**config.mk**
```make
export PLATFORM = ihp-sg13g2
export DESIGN_NAME = hazard_stall_ctrl
export DESIGN_NICKNAME = d
export VERILOG_FILES = /design/src/rtl/hazard_stall_ctrl.sv
export SDC_FILE = /design/constraint.sdc
export NUM_CORES = 1
export LEC_CHECK = 0
export BUFFER_PORTS_ARGS = -buffer_cell sg13g2_buf_2
export CAP_MARGIN = 0
export CORE_UTILIZATION = 55
export CTS_CLUSTER_DIAMETER = 200
export DETAILED_ROUTE_END_ITERATION = 8
export MAX_ROUTING_LAYER = Metal4
export PLACE_DENSITY_LB_ADDON = 0.12
export SYNTH_ARGS = -nofsm -noshare
export SYNTH_HDL_FRONTEND = slang
export SYNTH_SLANG_ARGS = --single-unit
```
**constraint.sdc**
```tcl
create_clock -name clk -period 1.8 [get_ports clk]
set_input_delay 0.09 -clock clk [delete_from_list [all_inputs] [get_ports clk]]
set_output_delay 0.09 -clock clk [all_outputs]
set_load 0.02 [all_outputs]
```
**src/rtl/hazard_stall_ctrl.sv**
```systemverilog
// rtl/hazard_stall_ctrl.sv - pipeline hazard, memory-hold and debug-halt stall sequencer
// Outputs are combinational from state and ID/EX/MEM observations.
module hazard_stall_ctrl #(
    parameter int DRAIN_CYCLES = 3,
    parameter int MEM_TIMEOUT  = 64,
    parameter int CNT_W        = 16
) (
    input  logic             clk,
    input  logic             rst_n,
    input  logic [4:0]       ID_Rs1,
    input  logic [4:0]       ID_Rs2,
    input  logic             ID_UsesRs1,
    input  logic             ID_UsesRs2,
    input  logic             EX_MemRead,
    input  logic [4:0]       EX_Rd,
    input  logic             EX_BranchTaken,
    input  logic             MEM_Access,
    input  logic             MEM_Ack,
    input  logic             dbg_halt_req,
    output logic             nopMux_Select,
    output logic             PCWrite,
    output logic             IFID_Write,
    output logic             IFID_Flush,
    output logic             Pipe_Hold,
    output logic             dbg_halt_ack,
    output logic             mem_timeout,
    output logic [CNT_W-1:0] stall_cnt
);

    localparam int TO_W = (MEM_TIMEOUT < 2) ? 1 : $clog2(MEM_TIMEOUT + 1);
    localparam logic [TO_W-1:0] TO_MAX = TO_W'(MEM_TIMEOUT);
    localparam logic [3:0]      DR_MAX = 4'(DRAIN_CYCLES);

    typedef enum logic [1:0] {
        RUN      = 2'd0,
        MEM_WAIT = 2'd1,
        DRAIN    = 2'd2,
        HALTED   = 2'd3
    } state_t;

    state_t          state_q;
    state_t          state_d;
    logic [3:0]      drain_q;
    logic [3:0]      drain_d;
    logic [TO_W-1:0] to_q;
    logic [TO_W-1:0] to_d;
    logic            timeout_hit;
    logic            run_cases;
    logic            memhold;
    logic            loaduse;

    assign memhold = MEM_Access & ~MEM_Ack;
    assign loaduse = EX_MemRead & (EX_Rd != 5'd0) &
                     ((ID_UsesRs1 & (ID_Rs1 == EX_Rd)) |
                      (ID_UsesRs2 & (ID_Rs2 == EX_Rd)));

    always_ff @(posedge clk or negedge rst_n) begin
        if (!rst_n) begin
            state_q     <= RUN;
            drain_q     <= '0;
            to_q        <= '0;
            mem_timeout <= 1'b0;
            stall_cnt   <= '0;
        end else begin
            state_q <= state_d;
            drain_q <= drain_d;
            to_q    <= to_d;
            if (timeout_hit) begin
                mem_timeout <= 1'b1;
            end
            if (!PCWrite && (stall_cnt != {CNT_W{1'b1}})) begin
                stall_cnt <= stall_cnt + 1'b1;
            end
        end
    end

    always_comb begin
        state_d       = state_q;
        drain_d       = drain_q;
        to_d          = to_q;
        timeout_hit   = 1'b0;
        run_cases     = 1'b0;
        nopMux_Select = 1'b0;
        PCWrite       = 1'b1;
        IFID_Write    = 1'b1;
        IFID_Flush    = 1'b0;
        Pipe_Hold     = 1'b0;
        dbg_halt_ack  = 1'b0;

        case (state_q)
            RUN: begin
                if (memhold) begin
                    Pipe_Hold  = 1'b1;
                    PCWrite    = 1'b0;
                    IFID_Write = 1'b0;
                    state_d    = MEM_WAIT;
                end else begin
                    run_cases = 1'b1;
                end
            end
            MEM_WAIT: begin
                if (!MEM_Ack) begin
                    Pipe_Hold  = 1'b1;
                    PCWrite    = 1'b0;
                    IFID_Write = 1'b0;
                    if (to_q != TO_MAX) begin
                        to_d = to_q + 1'b1;
                    end
                    timeout_hit = (to_d == TO_MAX);
                end else begin
                    // Release cycle behaves like an ordinary RUN cycle
                    to_d      = '0;
                    state_d   = RUN;
                    run_cases = 1'b1;
                end
            end
            DRAIN: begin
                nopMux_Select = 1'b1;
                PCWrite       = 1'b0;
                IFID_Write    = 1'b0;
                if (memhold) begin
                    Pipe_Hold = 1'b1;
                end else begin
                    drain_d = drain_q + 1'b1;
                    if (drain_d == DR_MAX) begin
                        state_d = HALTED;
                    end
                end
            end
            HALTED: begin
                nopMux_Select = 1'b1;
                PCWrite       = 1'b0;
                IFID_Write    = 1'b0;
                dbg_halt_ack  = dbg_halt_req;
                if (!dbg_halt_req) begin
                    drain_d = '0;
                    state_d = RUN;
                end
            end
            default: begin
                state_d = RUN;
            end
        endcase

        // Branch beats load-use (ID is wrong-path); both defer halt acceptance
        if (run_cases) begin
            if (EX_BranchTaken) begin
                IFID_Flush    = 1'b1;
                nopMux_Select = 1'b1;
                PCWrite       = 1'b1;
            end else if (loaduse) begin
                nopMux_Select = 1'b1;
                PCWrite       = 1'b0;
                IFID_Write    = 1'b0;
            end else if (dbg_halt_req) begin
                nopMux_Select = 1'b1;
                PCWrite       = 1'b0;
                IFID_Write    = 1'b0;
                drain_d       = 4'd1;
                state_d       = (DR_MAX == 4'd1) ? HALTED : DRAIN;
            end
        end

        if (!rst_n) begin
            nopMux_Select = 1'b1;
            PCWrite       = 1'b0;
            IFID_Write    = 1'b0;
            IFID_Flush    = 1'b0;
            Pipe_Hold     = 1'b0;
            dbg_halt_ack  = 1'b0;
        end
    end

endmodule

```
==> results.txt, run 1 <==
The peak supply drop came out at 5330 uV. In the routed layout, each cell is associated on average with a via count of around 6.0. The antenna diode count is 0. The top-level port count came out at 47. The reported max-cap violation count is 0. In this design, the critical path's most frequently occurring cell is sg13g2_and4_2.

The total setup buffers inserted after CTS is 0. The path category of the worst min-delay check is input port to async pin. The wire length after detailed routing is 5.94 mm. The HPWL reported at the end of detailed placement came out at 4.65 mm. The sequential group share of total power is 0.586. Of the post-synthesis cell area, the part taken by muxes is 0. The number of antenna-violating nets in the routed design is 0. The count of state elements after synthesis came out at 30. After global routing the overflow that remains totals 0. Entering global routing, the biggest net connects 9 pins. The final number of max-transition violations is 0. The number of placed instances, taps included came out at 255. The via count of the first global-routing pass came out at 1667. The number of endpoints with negative hold slack in the final report came out at 0. The first-iteration detailed-routing DRC count is 94. The detailed-router iteration count before antenna repair came out at 4.

STA puts the critical path data arrival time at 1.71 ns. Measured along the y axis, the die boundary spans between 100 and 150 um. The summed negative setup slack over all endpoints is 0 ns.

The deepest clock path buffer count is 2. The largest family of logic cells by synthesized area is simple AND/OR/NAND/NOR gates. In this run the horizontal extent of the chip is 112 um.

The data required time of the worst path is approximately 1.9 ns. The total chip power is 2260 uW. The clock latency at the later pin of the worst-skew pair is 0.22 ns.

The post-synthesis instance area came out at 0.00329 mm2. In this run, post-CTS repair resized a total of 0 instances. The clock slew seen by the registers of the worst setup and hold paths is 0.04 ns.

The initial core utilization came out at 0.566. Dividing total power by cell area gives a power density of between 500 and 600 mW/mm2. Routability-driven placement finished with a final weighted congestion of 0.739. The worst setup path is launched from a flop.

The post-placement setup slack came out at 0.185 ns. The kind of end point of the critical path is a flop. Setup violations remaining at the end of the flow were counted as 0. The worst-case clock skew came out at 0.00512 ns.

Of the total power, combinational logic draws 0.263. The largest single stage delay on the critical path is about 0.25 ns. The fraction of power spent switching nets came out at 0.283. The number of buffers created by CTS came out at 9. Walking the worst path, the cells encountered are and4_2, and4_2, nand4_1, o21ai_1, buf_2, a21oi_2, xor2_1. The floorplan has 20 rows.

Synthesis produced 207 cells. The cell sitting at the root of the clock tree is a sg13g2_buf_4. The remaining max-slew budget at the tightest pin came out at 0.835.

The distinct cell type count of the synthesized netlist is 26. The inserted tap cell count came out at 0. The cell type of the slowest stage on the worst timing path is sg13g2_buf_2. Detailed routing inserted a total of 1591 vias. The number of buffers added to fix hold violations after cts is 0. The tree built by TritonCTS fans out to 30 sinks.

TritonCTS built the clock tree. The net switching power of the design came out at approximately 640 uW. The wire length per cell came out at ~22 um.

Averaged over all synthesized cells, the footprint is ~16 um2. The compound-cell area share of the yosys netlist was 0.167. The number of antenna violations at the first check in global routing is 0. The final non-filler cell total came out at 266.

The run finished with clean final reports. Setup repair after global routing left no endpoint under its margin. The region available for standard cell placement spans 0.00581 mm2. The cell leakage power came out at around 0.14 uW. The detailed-route DRC error count is 0. The total global routing track utilization is 0.0998.

The portion of the post-synthesis area used by sequential elements came out at 0.447. The time the final worst path needs with I/O delays and setup came out at 1.61 ns. Of all nets on the critical path, the largest fanout is 8.

The part of the power in the clock network is 0.151. The post-route fraction of the period consumed by the critical path came out at 0.896. For this run, the top clock speed supported by timing is 0.620 GHz. The final design utilization is 0.656. The number of levels the H-tree was split into came out at 3. Of the total synthesized cell area, the portion taken by AND, OR, NAND and NOR gates is 0.231.

The first-pass GRT wire length came out at around 9.8 mm. The net count after synthesis came out at 231. The minimum setup slack in the final design is 0.187 ns.

The layout net count came out at 290. The die covers about 0.013 mm2. The critical path start-end classification is flop to flop. Of the cells placed in the final design, the portion with a size suffix greater than 1 is 0.259. The port buffer count came out at 46. The max-fanout violation count is 0. The number of warnings issued by yosys came out at 1. At the pin with the least slew margin, the transition time is 0.414 ns.

Relative to the synthesized area, the layout overhead comes to 15.9%. The cell internal power dissipation is between 1500 and 2000 uW. Of the total synthesized cell area, the portion taken by XOR and XNOR cells is 0.106.
## path summary, 6_finish.rpt
kind	slack, ns	cells after the start	to	start
min in group clk	0.11	3	state_q[1]	dbg_halt_req
hold reg to reg	0.28	1	mem_timeout	mem_timeout
hold / removal	0.08	1	to_q[3]	rst_n
max in group asynchronous	1.19	3	stall_cnt[13]	rst_n
setup reg to reg	0.19	7	stall_cnt[10]	stall_cnt[1]
setup / recovery	0.19	7	stall_cnt[10]	stall_cnt[1]
## stage by stage
| step | hold slack (ns) | instance area [um2] |
|---|---|---|
| 3_5_place_dp | 0.275 | 3670 |
| 4_1_cts | 0.0725 | 3810 |
| 6_report | 0.0774 | 3810 |
| 5_1_grt | 0.0594 | 3810 |
| 3_3_place_gp | 0.274 | 3670 |
| 2_1_floorplan | 0.187 | 3290 |
## final cells by class
| cell class | count | area, um2 |
|---|---|---|
| clock buffer | 9 | 131 |
| inverter | 9 | 49.0 |
| clock inverter | 2 | 10.9 |
| multi-input combinational | 160 | 1660 |
| fill | 314 | 2000 |
| sequential | 30 | 1470 |
| timing repair buffer | 56 | 494 |
## synth_stat cells
| library cell | count | area, um2 |
|---|---|---|
| sg13g2_nor2_1 | 18 | 131 |
| sg13g2_xnor2_1 | 3 | 43.5 |
| sg13g2_inv_1 | 9 | 49.0 |
| sg13g2_o21ai_1 | 23 | 209 |
| sg13g2_buf_1 | 6 | 43.5 |
| sg13g2_nor2b_1 | 2 | 18.1 |
| sg13g2_xor2_1 | 21 | 305 |
| sg13g2_nand3b_1 | 2 | 25.4 |
| sg13g2_nand2_2 | 1 | 10.9 |
| sg13g2_or4_1 | 1 | 14.5 |
| sg13g2_a22oi_1 | 5 | 54.2 |
| sg13g2_buf_16 | 1 | 45.4 |
| sg13g2_a21o_1 | 3 | 38.1 |
| sg13g2_and4_2 | 2 | 32.7 |
| sg13g2_and2_1 | 4 | 36.3 |
| sg13g2_dfrbpq_1 | 30 | 1470 |
| sg13g2_nor3_1 | 2 | 18.1 |
| sg13g2_a21oi_2 | 9 | 131 |
| sg13g2_nand3_1 | 10 | 90.7 |
| sg13g2_buf_8 | 1 | 23.6 |
| sg13g2_and4_1 | 2 | 29.0 |
| sg13g2_nand2_1 | 16 | 116 |
| sg13g2_a21oi_1 | 13 | 118 |
| sg13g2_nor4_1 | 7 | 76.2 |
| sg13g2_nand4_1 | 8 | 87.1 |
| sg13g2_nand2b_1 | 8 | 72.6 |
## worst max-delay path, delay by kind of cell (launching register included)
family	cells	cell delay, ns
AND/OR/NAND/NOR	3	0.61
flip-flops	1	0.24
buffers and inverters	1	0.25
XOR/XNOR	1	0.10
AO/OA/AOI/OAI	2	0.29
## cells in the final DEF, fill, tap and decap left out, types with 9 or more instances in the layout
cell type	Yosys	layout
sg13g2_inv_1	9	11
sg13g2_a21oi_1	13	13
sg13g2_a21oi_2	9	9
sg13g2_buf_2	0	48
sg13g2_xor2_1	21	21
sg13g2_nand3_1	10	10
sg13g2_nor2_1	18	18
sg13g2_dfrbpq_1	30	30
sg13g2_buf_4	0	9
sg13g2_nand2_1	16	16
sg13g2_o21ai_1	23	23
## cell families (layout without fill, tap and decap cells)
family / count (synthesis) / after routing
simple gates: 83 / 83
compound gates: 53 / 53
flops: 30 / 30
buf+inv: 17 / 76
xor+xnor: 24 / 24
## power groups by stage
stage	Combinational, uW	Clock, uW	Sequential (uW)
global placement	597	0	1330
floorplan	379	0	1350
detailed placement	595	0	1340
finish	594	342	1320
CTS	602	353	1330
global route	667	387	1350
## layer usage
layer / track usage / part of all wire / wire length, um / vias up
Metal5: - / 0 / 0 / -
Metal4: 0.000385 / 0.025 / 150 / 0
Metal3: 0.117 / 0.47 / 2790 / 34
Metal2: 0.176 / 0.50 / 3000 / 691
Metal1: - / - / - / 866
## registers in the layout, indices dropped and copies added, names as in the netlist
signal / count
drain_q: 4
mem_timeout: 1
stall_cnt: 16
state_q: 2
to_q: 7
Note: power is estimated with default switching activity, not from simulation.
==> inputs of run 2 (changes only) <==
Settings changed: CORE_MARGIN set to 25, CTS_BUF_LIST set to sg13g2_buf_16.
==> results.txt, run 2 (synthesis results as in run 1) <==
The run finished with clean final reports. In the final layout, the registers with the most flip-flops are stall_cnt: 16 flops, to_q: 7 flops, drain_q: 4 flops. The worst register-to-register path begins at stall_cnt[1]. The reported max-cap violation count was 0 (unchanged). The number of endpoints with negative hold slack in the final report came out at 0 (unchanged).

The library cell used most frequently in the layout, excluding fill and tap cells, is sg13g2_buf_2. The total global routing track utilization is 0.0799 (-0.0199). The full die area is 0.0162 mm2 (+28%). The number of antenna-violating nets in the routed design was 0 (unchanged).

The fraction of power spent switching nets came out at 0.251 (-0.0318). The cell row count is 20 (unchanged). STA classifies the critical path startpoint as a flop.

The reg2reg setup slack came to 0.26 ns (+0.08 ns). The reg-to-reg endpoint is stall_cnt[8]. The number of antenna violations at the first check in global routing came to 0 (unchanged).

The detailed-route DRC error count came out at 0 (unchanged). The clock slew seen by the registers of the worst setup and hold paths came out at 0.02 ns (-0.02 ns). The number of levels the H-tree was split into came to 3 (unchanged).

Counting flops per register, the top entry is stall_cnt. The number of buffers added to fix hold violations after cts came to 0 (unchanged). The data required time of the worst path is 1.83 ns (-0.07 ns). The count of cells along the worst register-to-register path is 7 (unchanged). The inserted tap cell count was 0 (unchanged). The overall overflow remaining after global route came out at 0 (unchanged).

The combinational cell fraction of total power is 0.208 (-0.055). The share of post-route cells with drive strength above 1 is 0.255 (-0.00472). The arrival time of the worst setup path is 1.57 ns (-0.14 ns). STA classifies the critical path endpoint as a flop. The summed negative setup slack over all endpoints came out at 0 ns (unchanged). The first-pass GRT wire length came out at 10.2 mm (+4.6%). The transition at the pin with the smallest max-transition slack was 0.412 ns (-0.00202 ns). The peak supply drop came out at 7920 uV (+48%). The wire length per cell is 23.8 um (+6.6%).

The final estimated routing congestion in global placement was 0.711 (-3.7%). The clock latency at the later pin of the worst-skew pair is 0.16 ns (-0.06 ns). The maximum number of pins on one net before global-route repair is 9 (unchanged).

The detailed-router iteration count before antenna repair is 4 (unchanged). The worst-case clock skew came out at 0.00364 ns (-0.00148 ns). Setup repair after global routing left no endpoint under its margin.

The number of gates given a new drive strength after cts is 0 (unchanged). The remaining max-slew budget at the tightest pin came out at 0.836 (about the same). The HPWL reported at the end of detailed placement came out at 4.99 mm (+7.2%). The antenna diode count is 0 (unchanged). The number of buffers created by CTS came to 9 (unchanged). TritonCTS built the clock tree. The layout net count was 291 (+0.34%). The post-route fraction of the period consumed by the critical path is 0.853 (-0.0429). The cell chosen for the clock root is sg13g2_buf_16.

The number of vias in the routed layout came out at 1599 (+0.50%). The cell area power density came out at 707 mW/mm2 (+19%). The time the final worst path needs with I/O delays and setup is 1.54 ns (-0.0772 ns). The CTS sink count is 30 (unchanged). The sequential group share of total power is 0.459 (-0.127).

The number of failing setup endpoints in the final timing report was 0 (unchanged). The cell internal power dissipation is 2170 uW (+34%). The wire length after detailed routing was 6.35 mm (+7.0%).

The number of filler cells placed in the layout is 272 (-13%). The port buffer count came to 46 (unchanged). The maximum fanout along the worst path was 8 (unchanged). The horizontal die dimension came out at 127 um (+13%). The smallest hold slack came out at 0.159 ns (+0.0815 ns). The deepest clock path buffer count is 2 (unchanged).

The part of the power in the clock network is 0.332 (+0.181). The worst hold path belongs to the class input port to async pin. The vertical die dimension came out at 127 um (+13%). The critical path start-end classification is flop to flop. The total setup buffers inserted after CTS is 0 (unchanged). The number of flip-flops in the largest register came out at 16 (unchanged). The max-fanout violation count came out at 0 (unchanged). The final number of max-transition violations is 0 (unchanged).

The area growth from synthesis to final layout came out at 24.5%. The initial core utilization is 0.566 (unchanged). The first-iteration detailed-routing DRC count came to 107 (+14%).

The maximum clock frequency came to 0.651 GHz (+5.0%). The library cells used most frequently in the layout, excluding fill and tap cells, are sg13g2_buf_2, sg13g2_dfrbpq_1, sg13g2_o21ai_1. The top-level port count is 47 (unchanged).

The area of the core is 0.00581 mm2 (unchanged). The cell leakage power came out at 0.138 uW (-2.5%). The net switching power of the design was 727 uW (+14%). The via count of the first global-routing pass came to 1691 (+1.4%).

The mean number of vias per cell is 5.99 (+0.13%).
[run 2: per-stage QoR]
step	instances	setup slack [ns]	area (um2)	utilization	total power, uW
after global placement	256	0.284	3670	0.633	1930
final	267	0.264	4090	0.705	2890
after global routing	267	0.167	4090	0.705	3050
after floorplan	207	0.375	3290	-	1730
after detailed placement	256	0.254	3670	0.633	1940
after CTS	267	0.257	4090	0.705	2920
[run 2: cell type report]
| type | count | area, um2 | share of cell area |
|---|---|---|---|
| multi-input combinational | 160 | 1660 | 0.405 |
| sequential | 30 | 1470 | 0.359 |
| timing repair buffer | 57 | 499 | 0.122 |
| clock buffer | 9 | 408 | 0.0997 |
| inverter | 9 | 49.0 | 0.0120 |
| clock inverter | 2 | 10.9 | 0.00266 |
[run 2: routing by layer]
metal | track usage | vias to the layer above | routed length, um
Metal2 | 0.137 | 719 | 3340
Metal1 | - | 869 | -
Metal4 | 0 | 0 | 53
Metal5 | - | - | 0
Metal3 | 0.0971 | 11 | 2960
[run 2: worst max path at each step]
stage              endpoint  depth (start not counted)    startpoint  slack (ns)
2_1_floorplan  stall_cnt[7]                          8  stall_cnt[1]        0.37
3_3_place_gp   stall_cnt[9]                          7  stall_cnt[1]        0.28
3_5_place_dp   stall_cnt[8]                          7  stall_cnt[1]        0.25
4_1_cts        stall_cnt[8]                          7  stall_cnt[1]        0.26
5_1_grt        stall_cnt[8]                          7  stall_cnt[1]        0.17
6_report       stall_cnt[8]                          7  stall_cnt[1]        0.26
[run 2: power by group through the flow]
| stage | registers, uW | logic, uW | clock network [uW] |
|---|---|---|---|
| 3_5_place_dp | 1340 | 602 | 0 |
| 6_report | 1330 | 603 | 961 |
| 4_1_cts | 1330 | 612 | 976 |
| 3_3_place_gp | 1330 | 600 | 0 |
| 2_1_floorplan | 1350 | 379 | 0 |
| 5_1_grt | 1360 | 691 | 1010 |
[run 2: critical path: stages, from the launching register on]
cell and delay, ns:
sg13g2_dfrbpq_1 0.23, sg13g2_and4_2 0.23, sg13g2_and4_2 0.22, sg13g2_nand4_1 0.15
sg13g2_nand3b_1 0.20, sg13g2_buf_2 0.19, sg13g2_a21oi_2 0.08, sg13g2_xor2_1 0.11
==> inputs of run 3 (changes only) <==
--- a/config.mk
+++ b/config.mk
@@ -15,5 +15,7 @@
 export MAX_ROUTING_LAYER = Metal4
 export PLACE_DENSITY_LB_ADDON = 0.12
+export REMOVE_ABC_BUFFERS = 1
 export SYNTH_ARGS = -nofsm -noshare
 export SYNTH_HDL_FRONTEND = slang
 export SYNTH_SLANG_ARGS = --single-unit
+export TNS_END_PERCENT = 30
==> constraint.sdc (replaced) <==
create_clock -name clk -period 1.8 [get_ports clk]
set_input_delay 0.45 -clock clk [delete_from_list [all_inputs] [get_ports clk]]
set_output_delay 0.45 -clock clk [all_outputs]
set_load 0.02 [all_outputs]
==> results.txt, run 3 (synthesis results as in run 1) <==
The HPWL reported at the end of detailed placement came out at 4.96 mm (-0.60%). The clock slew seen by the registers of the worst setup and hold paths came out at 0.02 ns (about the same). The wire length per cell is 23.6 um (-0.86%).

The horizontal die dimension is 127 um (unchanged). The full die area came out at 0.0162 mm2 (unchanged). The post-placement setup slack came out at 0.00317 ns (-0.251 ns). The number of placed instances, taps included came out at 261 (+2.0%). The cell leakage power was 0.132 uW (-4.3%).

The via count of the first global-routing pass was 1676 (-0.89%). The remaining max-slew budget at the tightest pin is 0.882 (+0.0463). The total chip power came out at 2920 uW (+0.83%).

The top-level port count is 47 (unchanged). The antenna diode count came to 0 (unchanged). The final number of max-transition violations is 0 (unchanged). The deepest clock path buffer count was 2 (unchanged). The net switching power of the design came to 740 uW (+1.7%).

The share of post-route cells with drive strength above 1 came out at 0.260 (+0.00539). The area of the core came out at 0.00581 mm2 (unchanged). The minimum setup slack in the final design came to 0.0407 ns (-0.223 ns). The clock latency at the later pin of the worst-skew pair came out at 0.16 ns (about the same). The detailed-router iteration count before antenna repair came out at 4 (unchanged). The peak supply drop came out at 3740 uV (-53%). The overall overflow remaining after global route is 0 (unchanged). The vertical die dimension is 127 um (unchanged). The max-fanout violation count was 0 (unchanged). The number of buffers created by CTS came out at 9 (unchanged). The number of endpoints with negative hold slack in the final report came out at 0 (unchanged).

Setup repair after global routing could not meet its margin everywhere. The area occupied by multi-input gates came out at 0.00168 mm2 (+1.6%). The sequential group share of total power is 0.456 (-0.003). The total area of sequential cells came out at 0.00147 mm2 (unchanged). The first-pass GRT wire length came out at 10.2 mm (-0.56%). Clock tree synthesis selected as its root buffer the cell sg13g2_buf_16. The maximum number of pins on one net before global-route repair was 9 (unchanged). The port buffer count is 46 (unchanged). The combinational cell fraction of total power is 0.214 (+0.006).

The time the final worst path needs with I/O delays and setup is 1.76 ns (+0.223 ns). The run finished with clean final reports. The number of antenna-violating nets in the routed design is 0 (unchanged).

The worst setup path is of the input port to output pin kind. The number of filler cells placed in the layout came out at 269 (-1.1%). The total global routing track utilization is 0.0784 (-0.00150).

The inserted tap cell count is 0 (unchanged). The register with the most flip-flops in the final layout is stall_cnt. The maximum clock frequency is 0.568 GHz (-13%). The CTS sink count is 30 (unchanged).

The cell area power density is 689 mW/mm2 (-2.6%). The worst-case clock skew came out at 0.000987 ns (-0.00265 ns). The initial core utilization is 0.566 (unchanged). The area growth from synthesis to final layout is 28.9%. The number of failing setup endpoints in the final timing report came out at 0 (unchanged). The number of levels the H-tree was split into came out at 3 (unchanged).

The data required time of the worst path came out at 1.35 ns (-0.48 ns). The number of flip-flops in the largest register is 16 (unchanged). The kind of end point of the critical path is an output pin. The maximum fanout along the worst path came out at 3 (-5). The number of buffers added to fix hold violations after cts is 0 (unchanged). The fraction of power spent switching nets came out at 0.253 (+0.00227). The cell row count was 20 (unchanged). The part of the power in the clock network is 0.330 (-0.002). The reported max-cap violation count is 0 (unchanged). The post-route fraction of the period consumed by the critical path came to 0.977 (+0.124). The transition at the pin with the smallest max-transition slack came out at 0.296 ns (-0.116 ns). The final estimated routing congestion in global placement was 0.751 (+5.5%).

The leading cell type in the layout, fill and taps excluded is sg13g2_buf_2. The detailed-route DRC error count was 0 (unchanged). The mean number of vias per cell is 5.96 (-0.55%). The cell internal power dissipation is 2180 uW (+0.52%).

The arrival time of the worst setup path came out at 1.31 ns (-0.26 ns). The number of antenna violations at the first check in global routing is 0 (unchanged). TritonCTS built the clock tree. The type of origin of the critical path is an input port.

The number of vias in the routed layout came to 1626 (+1.7%). The library cells used most frequently in the layout, excluding fill and tap cells, are sg13g2_buf_2, sg13g2_dfrbpq_1, sg13g2_o21ai_1. The final non-filler cell total is 273 (+2.2%). The first-iteration detailed-routing DRC count came to 124 (+16%). The worst hold path belongs to the class flop to flop. The wire length after detailed routing came out at 6.44 mm (+1.4%). The layout net count came out at 297 (+2.1%). In the final layout, the registers with the most flip-flops are stall_cnt: 16 flops, to_q: 7 flops, drain_q: 4 flops.
[run 3: final cells by class]
| type | count | area share |
|---|---|---|
| Multi-Input combinational cell | 160 | 0.397 |
| Sequential cell | 30 | 0.347 |
| Timing Repair Buffer | 63 | 0.145 |
| Clock buffer | 9 | 0.0964 |
| Inverter | 9 | 0.0116 |
| Clock inverter | 2 | 0.00257 |
[run 3: worst paths after layout]
path                              start  depth (start not counted)            end  slack, ns
max reg2reg                stall_cnt[1]                          7  stall_cnt[13]       0.26
max in group asynchronous         rst_n                          3  stall_cnt[14]       0.76
min                         mem_timeout                          1    mem_timeout       0.28
max                           ID_Rs2[1]                          8     IFID_Write       0.04
min reg2reg                 mem_timeout                          1    mem_timeout       0.28
min in group asynchronous         rst_n                          1   stall_cnt[3]       0.50
[run 3: power groups by stage]
| stage | registers [uW] | clock network [uW] | logic [uW] |
|---|---|---|---|
| after global routing | 1350 | 1000 | 693 |
| after detailed placement | 1340 | 0 | 606 |
| after CTS | 1330 | 971 | 614 |
| final | 1330 | 963 | 623 |
| after global placement | 1330 | 0 | 602 |
| after floorplan | 1370 | 0 | 336 |
[run 3: layer usage]
layer | up-vias | GRT usage | wire length (um)
Metal5 | - | - | 0
Metal4 | 0 | 0 | 60
Metal3 | 22 | 0.0962 | 3020
Metal2 | 721 | 0.134 | 3350
Metal1 | 883 | - | -
[run 3: critical path, stage by stage]
cell,delay [ns]
sg13g2_buf_8,0.06
sg13g2_xor2_1,0.11
sg13g2_nor4_2,0.15
sg13g2_a22oi_1,0.12
sg13g2_buf_1,0.10
sg13g2_o21ai_1,0.11
sg13g2_a21oi_2,0.09
sg13g2_buf_2,0.12
[run 3: stage by stage]
stage	instance area [um2]	TNS, ns	utilization	hold WS (ns)
finish	4240	0	0.730	0.279
global route	4240	-0.0491	0.730	0.299
CTS	4130	0	0.711	0.283
detailed placement	3710	0	0.639	0.275
global placement	3710	0	0.639	0.272
floorplan	3180	0	-	0.282
[run 3: what timing repair did]
action	in CTS	in global routing
endpoints found under the setup margin	0	3
gates resized for setup	0	8
setup buffers	0	1
endpoints found under the hold margin	0	0
